`config.mk`:
```
export PLATFORM = ihp-sg13g2
export DESIGN_NAME = moore_table_fsm
export DESIGN_NICKNAME = d
export VERILOG_FILES = /design/src/rtl/moore_table_fsm.sv
export SDC_FILE = /design/constraint.sdc
export NUM_CORES = 1
export LEC_CHECK = 0
export BUFFER_PORTS_ARGS = -buffer_cell sg13g2_buf_1
export CAP_MARGIN = 15
export CORE_UTILIZATION = 53
export DETAILED_ROUTE_END_ITERATION = 8
export HOLD_SLACK_MARGIN = 0.03
export PLACE_DENSITY_LB_ADDON = 0.3
export SYNTH_ARGS = -nofsm -noshare
export SYNTH_HDL_FRONTEND = slang
export SYNTH_SLANG_ARGS = --single-unit
```
`constraint.sdc`:
```
create_clock -name Clk -period 1.7 [get_ports Clk]
set_clock_uncertainty 0.15 [all_clocks]
set_input_delay 0.085 -clock Clk [delete_from_list [all_inputs] [get_ports Clk]]
set_output_delay 0.085 -clock Clk [all_outputs]
set_load 0.01 [all_outputs]
```
`src/rtl/moore_table_fsm.sv`:
```
// moore_table_fsm: Moore sequencer whose transition graph and per-state
// outputs live in run-time writable tables. Adds enable gating, a
// saturating dwell counter and a flag for inputs with no defined transition.
module moore_table_fsm #(
  parameter int ST_W     = 2,
  parameter int IN_W     = 2,
  parameter int OUT_W    = 2,
  parameter int CNT_W    = 8,
  parameter int RESET_ST = 0
) (
  input  logic             Clk,
  input  logic             Reset,
  input  logic             Enable,
  input  logic [IN_W-1:0]  InData,
  input  logic             TrWe,
  input  logic [ST_W-1:0]  TrState,
  input  logic [IN_W-1:0]  TrIn,
  input  logic [ST_W-1:0]  TrNext,
  input  logic             TrValid,
  input  logic             OutWe,
  input  logic [ST_W-1:0]  OutState,
  input  logic [OUT_W-1:0] OutVal,
  output logic [ST_W-1:0]  State,
  output logic [OUT_W-1:0] OutData,
  output logic             Changed,
  output logic             Miss,
  output logic [CNT_W-1:0] Dwell
);

  localparam int NUM_ST = 2 ** ST_W;
  localparam int IDX_W  = ST_W + IN_W;
  localparam int NUM_TR = 2 ** IDX_W;

  // Transition table entries {valid, next} and the per-state output table
  logic [NUM_TR-1:0] tr_valid;
  logic [ST_W-1:0]   tr_next [NUM_TR];
  logic [OUT_W-1:0]  out_tab [NUM_ST];

  logic [IDX_W-1:0]  lk_idx;
  logic [IDX_W-1:0]  wr_idx;
  logic              e_valid;
  logic [ST_W-1:0]   e_next;
  logic              take;
  logic              moved;
  logic [ST_W-1:0]   enter;
  logic [OUT_W-1:0]  out_enter;

  // Dwell counter increment that sticks at all-ones
  function automatic logic [CNT_W-1:0] sat_inc(input logic [CNT_W-1:0] v);
    return (v == {CNT_W{1'b1}}) ? v : v + CNT_W'(1);
  endfunction

  assign lk_idx  = {State, InData};
  assign wr_idx  = {TrState, TrIn};
  // Lookup reads the table before this edge's write lands
  assign e_valid = tr_valid[lk_idx];
  assign e_next  = tr_next[lk_idx];
  assign take    = Enable && e_valid;
  assign moved   = take && (e_next != State);
  assign enter   = take ? e_next : State;
  // A write to the output entry of the state being entered wins over the old value
  assign out_enter = (OutWe && (OutState == enter)) ? OutVal : out_tab[enter];

  // Configuration writes: accepted every cycle, independent of Enable
  always_ff @(posedge Clk or posedge Reset) begin
    if (Reset) begin
      tr_valid <= '0;
      for (int i = 0; i < NUM_TR; i++) tr_next[i] <= '0;
      for (int i = 0; i < NUM_ST; i++) out_tab[i] <= '0;
    end else begin
      if (TrWe) begin
        tr_valid[wr_idx] <= TrValid;
        tr_next[wr_idx]  <= TrNext;
      end
      if (OutWe) out_tab[OutState] <= OutVal;
    end
  end

  // State register with registered Moore output, event pulses and dwell count
  always_ff @(posedge Clk or posedge Reset) begin
    if (Reset) begin
      State   <= ST_W'(RESET_ST);
      OutData <= '0;
      Changed <= 1'b0;
      Miss    <= 1'b0;
      Dwell   <= '0;
    end else if (Enable) begin
      State   <= enter;
      OutData <= out_enter;
      Changed <= moved;
      Miss    <= !e_valid;
      Dwell   <= moved ? '0 : sat_inc(Dwell);
    end else begin
      Changed <= 1'b0;
      Miss    <= 1'b0;
    end
  end

endmodule

```
# [Word level (Yosys, flattened, before mapping)]
# Index checks and enable logic that the tools add are counted.
[op_classes] addsub=1 magnitude_cmp=9 n_eq_ne=4 mux=23 n_bitwise=4 n_reduce_logical=8
[op_table] operator="$bwmux W32" count=1
[op_table] operator="$bwmux W16" count=1
[op_table] operator="$mux W2" count=8
[op_table] operator="$mux W8" count=2
[op_table] operator="$ge A5 B5 Y1 const B" count=2
[op_table] operator="$lt A4 B5 Y1 const B" count=2
[op_table] operator="$not A4 Y5" count=2
[op_table] operator="$add A8 B1 Y8 const B" count=1
[op_table] operator="$bmux W2 S4" count=1
[op_table] operator="$bwmux W8" count=1
[op_table] operator="$demux W2 S4" count=1
[op_table] operator="$eq A8 B8 Y1 const B" count=1
[op_table] operator="$ge A3 B3 Y1 const B" count=2
[op_table] operator="$logic_and A1 B1 Y1" count=6
[op_table] operator="$not A2 Y3" count=2
[op_table] operator="$lt A5 B1 Y1 const B" count=1
[op_table] operator="$bmux W1 S4" count=1
[op_table] operator="$bmux W2 S2" count=1
[op_table] operator="$demux W1 S4" count=1
[op_table] operator="$demux W2 S2" count=1
[op_table] operator="$ge A4 B1 Y1 const B" count=1
[op_table] operator="$mux W1" count=4
[op_table] operator="$lt A3 B1 Y1 const B" count=1
[op_table] operator="$eq A2 B2 Y1" count=1
[op_table] operator="4 further kinds" count=4
[totals] ff_bits=70 inputBits=18 word_cells=75

# [Logic depth before layout (Yosys ltp)]
# Gate-level depths: netlist (run 1).
[depth] depth_word=10 mapped_depth=9 mapped_depth_nobuf=8

# [Worst setup path before layout (run 1)]
# OpenSTA, ideal clock, no wires.
[synth_path] kind="flip-flop to flip-flop" startpoint="reg State[0]" endpoint="reg OutData[0]" setup_ns=0.122 t_arrival_ns=1.429 required_time_ns=1.428 setup_slack_ns=-0.001 stages_incl_launch_ff=10 path_cell_list="dfrbpq_1 -> buf_4 -> inv_2 -> mux4_1 -> a221oi_1 -> o21ai_1 -> xnor2_1 -> nand3_1 -> mux2_1 -> mux2_1"
[synth_via] elab_chain_cells=10 word_cells_on_any_way=15
[synth_rtl] element="from (decl)" line_no="23" text="output logic [ST_W-1:0] State,"
[synth_rtl] element="from (signal assigned)" line_no="82" text="State <= ST_W'(RESET_ST);"
[synth_rtl] element="from (signal assigned)" line_no="88" text="State <= enter;"
[synth_rtl] element="$not A4 Y5 (not written as such)" line_no="57" text="assign e_next = tr_next[lk_idx];"
[synth_rtl] element="$bmux W2 S4" line_no="57"
[synth_rtl] element="$mux W2 (not written as such) (2 in series)" line_no="57"
[synth_rtl] element="$mux W2 (*)" line_no="60" text="assign enter = take ? e_next : State;"
[synth_rtl] element="$not A2 Y3 (not written as such)" line_no="62" text="assign out_enter = (OutWe && (OutState == enter)) ? OutVal : out_tab[enter];"
[synth_rtl] element="$bmux W2 S2" line_no="62"
[synth_rtl] element="$mux W2 (not written as such) (2 in series)" line_no="62"
[synth_rtl] element="$mux W2 (*)" line_no="62"
[synth_rtl] element="to (signal assigned)" line_no="89" text="OutData <= out_enter;"
[synth_rtl] element="to (decl)" line_no="24" text="output logic [OUT_W-1:0] OutData,"
# Mark *: on every way between the ends. The rest lies on a longest branch, timed or not. The select of a mux whose other input is x is not followed.
# A chain may end at the register's enable or synchronous reset.

# [Worst setup path after layout (run 1)]
[layout_path] startpoint="reg State[0]" endpoint="reg OutData[1]"
# Same word-level chain as after synthesis.

==> impl_metrics.toml, run 1 <==
[run_status]
status = "complete, but fails checks"
violations = "fanout limit"

[timing]
slew_headroom = 0.8475
fmax_mhz = 593.6
finalSetupViolations = 0
rsz0062_at_grt = "yes"
hold_violations = 0
setup_ws_ns = 0.01526
period_share = 0.9910
worstMarginPinSlew_ns = 0.3824
period_needed_ns = 1.685
report.final.slew_viol_count = 0
drv_fanout = 1

[synth]
yosysUniqueCellTypes = 27
syn-num-nets = 265
syn_avg_cell_area_um2 = 24.67
netlist_instances = 247
synth_top_area_cell = "dfrbpq_1"
ys_seq_area_frac = 0.5627
yosys.area.top_type_share = 0.5627
synth_area_leaders = "dfrbpq_1 56%, mux2_1 20%, mux4_1 8.1%, nor2_1 2.4%, xor2_1 1.2%"
yosysWarnings = 1
syn_area_um2 = 6095
synth_seq_cells = 70

[clock_tree]
clk_path_buf_depth = 2
clk_pin_slew_ns = 0.03
cts.sink_count = 70
cts_tree = "done"
cts_root_buffer = "buf_4"
clock_latency_ns = 0.33
cts-htree-levels = 4
numCtsBuffers = 17

[worst_setup_path]
arrival_ns = 1.75
regToRegSetupSlack_ns = 0.02
r2r-start = "State[0]"
critical_path.max_stage_delay_ns = 0.22
reg2reg_to = "OutData[1]"
reg2reg_depth = 10
critical_path_class = "flop to flop"
crit_path_max_fanout = 5
cp_cell_sequence = "buf_8 -> buf_1 -> mux4_1 -> a22oi_1 -> and2_1 -> o21ai_1 -> buf_4 -> mux4_1 -> mux2_1 -> mux2_1"
critPathCaptureType = "flop"
startpoint_type = "flop"
slowest_stage = "mux4_1"
required_ns = 1.77

[detailed_routing]
post-route-drc-count = 0
routed-wl-metal4_um = 125
via_per_inst = 6.457
top_layer = "Metal5"
wl_um = 10130
num_vias = 2318
metal2Wirelength_um = 5453
drt_pass1_iterations = 4
drtIter0Drc = 117
ant_nets = 0
dr_wl_metal3_um = 4531
wl_per_cell_um = 28.21

[finish]
drive_gt1_frac = 0.08078
fin_cells = 359
area_delta_synth_final_pct = 19.92
layout.nets = 369
n_antenna_cell = 0

[pwr]
p_leak_nw = 280.6
irDropWorstVdd_v = 0.007827
power.density_nw_per_um2 = 709.9

[floorplanning]
core_area_um2 = 10880
die_area_um2 = 20230
die_y_um = 142.2
rows = 27
pin_count = 32
die_w_um = 142.2
tap_cells = 0
initial_core_util = 0.5604

[place]
dp.cells = 311
post-place-ws_ns = -0.1462
hpwl_um = 7477
io_buffers = 31
gp_congestion = 0.5219

[worst_hold_path]
worstHoldStart = "tr_next[27]"
holdPathEnd = "tr_next[27]"
min_path_type = "flop to flop"
hold_depth = 1

[global_routing]
grt_max_degree = 17
grt_pass1_vias = 2414
grt_overflow = 0
grt_antenna_before_repair = 0
grt_usage = 0.07288
grt_pass1_wl_um = 16170

[flow_run]
cap_viol_max_count = 0
through the flow:
stage / utilization / total power [mW] / TNS [ns] / hold WS, ns / instance area (um^2)
after global routing: 0.6720 / 5.408 / -0.1248 / 0.1770 / 7308
final: 0.6720 / 5.188 / 0 / 0.1676 / 7308
after global placement: 0.6016 / 3.939 / -0.09489 / 0.1502 / 6543
after detailed placement: 0.6016 / 3.975 / -0.2846 / 0.1595 / 6543
after floorplan: - / 3.632 / 0 / 0.06414 / 6095
after CTS: 0.6707 / 5.195 / 0 / 0.1699 / 7294
synth_stat cells:
library cell	instances
a21oi_1	4
a22oi_1	3
nor2_1	20
o21ai_1	2
nand2_1	6
mux4_1	13
inv_2	1
a21o_1	3
mux2_1	66
nor2b_1	5
buf_16	1
nand3_1	5
nand3b_1	2
buf_1	6
xor2_1	5
and2_1	7
mux2_2	1
and4_1	1
nor3_1	7
xnor2_1	4
a221oi_1	2
dfrbpq_1	70
nand2b_1	3
inv_1	5
buf_4	1
buf_8	1
nand4_1	3
cell type report:
| class | instances | area, um^2 |
|---|---|---|
| Clock inverter | 10 | 54.43 |
| Sequential cell | 70 | 3431 |
| Clock buffer | 17 | 391.9 |
| Inverter | 6 | 34.47 |
| Fill cell | 471 | 3567 |
| Multi-Input combinational cell | 162 | 2504 |
| Timing Repair Buffer | 94 | 892.7 |
per-layer routing:
layer   global-route usage  vias up
Metal5                   0        -
Metal4                   0        3
Metal3              0.1144       33
Metal2              0.1850     1102
Metal1                   -     1180
critical path, delay by kind of cell (launching register included):
family	cells	cell delay [ns]
mux	4	0.58
buf+inv	3	0.33
compound gates	2	0.22
simple gates	1	0.10
flops	1	0.20
state kept, by name (all words and copies together) (netlist names):
signal,flops
tr_next,32
tr_valid,16
Dwell,8
out_tab,8
OutData,2
State,2
Changed,1
Miss,1
where the power goes:
group / switching (mW) / internal (mW)
registers: 0.173 / 2.78
clock network: 0.459 / 0.726
logic: 0.419 / 0.635
cells in the final DEF, fill, tap and decap left out, types with 6 or more instances in the layout:
cell type       n
buf_1          67
buf_8          17
nor2_1         20
dfrbpq_1       69
inv_1          15
nor3_1          7
nand2_1         6
mux2_1         66
mux4_1         13
dlygate4sd3_1  18
and2_1          7
worst max path at each step:
stage	from	endpoint	slack (ns)	depth (start not counted)
global placement	InData[1]	OutData[0]	-0.05	9
floorplan	State[0]	OutData[0]	0.004	9
CTS	State[0]	OutData[1]	0.02	10
detailed placement	InData[1]	OutData[0]	-0.15	10
finish	State[0]	OutData[1]	0.02	10
global route	State[0]	OutData[0]	-0.07	10
repair_timing:
item / in CTS / in global routing
endpoints found under the hold margin: 59 / 0
resized for setup: 1 / 0
setup buffers: 1 / 2
setup endpoints to repair: 2 / 2
hold buffers: 18 / 0
pin swaps: 2 / 2
cells by family after synthesis:
| logic type | share of synthesized area |
|---|---|
| and+or+nand+nor | 0.08306 |
| muxes | 0.2810 |
| AOI/OAI and AO/OA | 0.02529 |
| xor gates and xnor gates | 0.02144 |
| buffers and inverters | 0.02650 |
| DFF | 0.5627 |
(Power assumes the default switching activity.)
==> inputs of run 2 (changes only) <==
--- a/config.mk
+++ b/config.mk
@@ -7,10 +7,12 @@
 export LEC_CHECK = 0
 export BUFFER_PORTS_ARGS = -buffer_cell sg13g2_buf_1
 export CAP_MARGIN = 15
-export CORE_UTILIZATION = 53
+export CELL_PAD_IN_SITES_DETAIL_PLACEMENT = 1
+export CELL_PAD_IN_SITES_GLOBAL_PLACEMENT = 2
+export CORE_UTILIZATION = 40
 export DETAILED_ROUTE_END_ITERATION = 8
 export HOLD_SLACK_MARGIN = 0.03
-export PLACE_DENSITY_LB_ADDON = 0.3
+export PLACE_DENSITY_LB_ADDON = 0.1
 export SYNTH_ARGS = -nofsm -noshare
 export SYNTH_HDL_FRONTEND = slang
 export SYNTH_SLANG_ARGS = --single-unit
==> run 2 against run 1 <==
Effect of this change: the flow finishes with violations (fanout limit, setup timing); critical path depth unchanged; flip-flop and latch count unchanged; fmax decreased by 1.8%; via count decreased by 4.3%; hold slack got worse by 0.13 ns; highest routed layer is now Metal4.
==> impl_metrics.toml, run 2 (synthesis gave the netlist of run 1 again) <==
[flow_run]
cap_viol_max_count = 0

[finish]
num-fill-cells = 909
mostFrequentLayoutCells = "69 x dfrbpq_1, 69 x buf_1, 66 x mux2_1"
layout.nets = 372
largestRegisters = "tr_next (32), tr_valid (16)"
drive_gt1_frac = 0.08564
area_delta_synth_final_pct = 20.87
fin_cells = 362
regMostFlops = "tr_next"
n_antenna_cell = 0
largest_reg_flops = 32

[pwr]
p_int_mw = 4.183
clock_power_share = 0.227
p_sw_mw = 1.070
p_seq_frac = 0.561
swShare = 0.2036
irDropWorstVdd_v = 0.008558
power.density_nw_per_um2 = 713.0
comb_power_share = 0.212
p_leak_nw = 492.4
totalPowerFinal_mw = 5.253

[timing]
drv_fanout = 1
period_needed_ns = 1.716
report.final.slew_viol_count = 0
finalSetupViolations = 2
setup_ws_ns = -0.01611
worstMarginPinSlew_ns = 0.4154
rsz0062_at_grt = "yes"
hold_violations = 0
period_share = 1.009
fmax_mhz = 582.7
slew_headroom = 0.8343

[clock_tree]
clk_path_buf_depth = 2
clock_latency_ns = 0.34
cts_tree = "done"
cts-htree-levels = 4
numCtsBuffers = 17
cts_root_buffer = "buf_4"
clk_pin_slew_ns = 0.03
cts.sink_count = 70

[worst_setup_path]
critical_path_class = "flop to flop"
startpoint_type = "flop"
reg2reg_depth = 10
regToRegSetupSlack_ns = -0.02
r2r-start = "State[0]"
critPathCaptureType = "flop"
required_ns = 1.77
reg2reg_to = "OutData[0]"
crit_path_max_fanout = 5
arrival_ns = 1.79

[global_routing]
grt_pass1_wl_um = 17390
grt_max_degree = 17
grt_use_metal2 = 0.1609
grt_pass1_vias = 2466
grt_overflow = 0
use_metal3 = 0.09817
grt-busiest-layer = "Metal2"
grt_antenna_before_repair = 0
grt_util_metal4 = 0
grt_usage = 0.06290

[run_status]
violations = "fanout limit, setup timing"
status = "complete, but fails checks"

[detailed_routing]
drtIter0Drc = 77
num_vias = 2219
post-route-drc-count = 0
wl_um = 11030
drt_pass1_iterations = 4
ant_nets = 0
via_per_inst = 6.130
wl_per_cell_um = 30.48

[place]
hpwl_um = 8176
io_buffers = 31
gp_congestion = 0.4883
dp.cells = 313

[floorplanning]
die_area_um2 = 25100
core_area_um2 = 14860
pin_count = 32
rows = 32
die_w_um = 158.4
die_y_um = 158.4
initial_core_util = 0.4100
tap_cells = 0

[worst_hold_path]
hold_depth = 4
min_path_type = "primary input to flop"
holdPathEnd = "tr_valid[13]"
worstHoldStart = "TrState[0]"
-- run 2: cell types whose count changed in the layout (fill, tap and decap cells not counted), sizes merged --
| cell | delta |
|---|---|
| buf | +4 |
| dlygate4sd3 | -1 |
-- run 2: critical path, stage by stage (launching register included) --
cell,delay [ns]
dfrbpq_2,0.21
buf_8,0.10
mux4_1,0.27
and2_1,0.10
a221oi_1,0.10
o21ai_1,0.08
buf_2,0.10
xnor2_1,0.07
nand3_1,0.14
mux2_1,0.16
mux2_1,0.11
-- run 2: how the worst max path moves through the flow --
| stage | from | endpoint | slack (ns) | cells after the start |
|---|---|---|---|---|
| 6_report | State[0] | OutData[0] | -0.02 | 10 |
| 3_5_place_dp | State[0] | OutData[0] | -0.14 | 9 |
| 3_3_place_gp | State[0] | OutData[0] | -0.09 | 9 |
| 5_1_grt | State[0] | OutData[0] | -0.12 | 10 |
| 2_1_floorplan | State[0] | OutData[0] | 0.004 | 9 |
| 4_1_cts | State[0] | OutData[0] | -0.01 | 10 |
-- run 2: timing repair --
action | CTS | global route
gates resized for setup | 1 | 0
endpoints found under the hold margin | 60 | 0
setup buffers | 4 | 2
pin swaps | 1 | 0
hold buffers | 17 | 0
endpoints found under the setup margin | 2 | 2
-- run 2: layer usage --
layer   vias up  wire length [um]
Metal1     1191                 -
Metal2     1026              6186
Metal3        2              4845
Metal4        0                 1
Metal5        -                 0
-- run 2: area by class of cell --
type,instances,area (um^2),area share
flip-flops and latches,70,3431,0.4658
repair buffers,97,950.7,0.1291
inverters,6,34.47,0.004680
clock buffers,17,391.9,0.05320
multi-input cells,162,2504,0.3399
clock inverters,10,54.43,0.007389
-- run 2: per-stage QoR --
step           utilization  hold WS (ns)  TNS [ns]  instance area [um^2]  worst slack (ns)
2_1_floorplan            -       0.06414         0                  6095          0.004382
3_3_place_gp        0.4430        0.1591   -0.1872                  6584          -0.09383
3_5_place_dp        0.4430        0.1604   -0.2646                  6584           -0.1373
4_1_cts             0.4940       0.03623  -0.01415                  7343          -0.01415
5_1_grt             0.4956       0.04728   -0.2102                  7366           -0.1178
6_report            0.4956       0.04189  -0.01936                  7366          -0.01611
-- run 2: power groups by stage --
| stage | sequential [mW] | clock, mW | combinational, mW |
|---|---|---|---|
| 2_1_floorplan | 2.93 | 0 | 0.697 |
| 3_3_place_gp | 2.98 | 0 | 1.01 |
| 3_5_place_dp | 2.97 | 0 | 1.03 |
| 4_1_cts | 2.96 | 1.22 | 1.09 |
| 5_1_grt | 2.99 | 1.30 | 1.22 |
| 6_report | 2.95 | 1.19 | 1.11 |
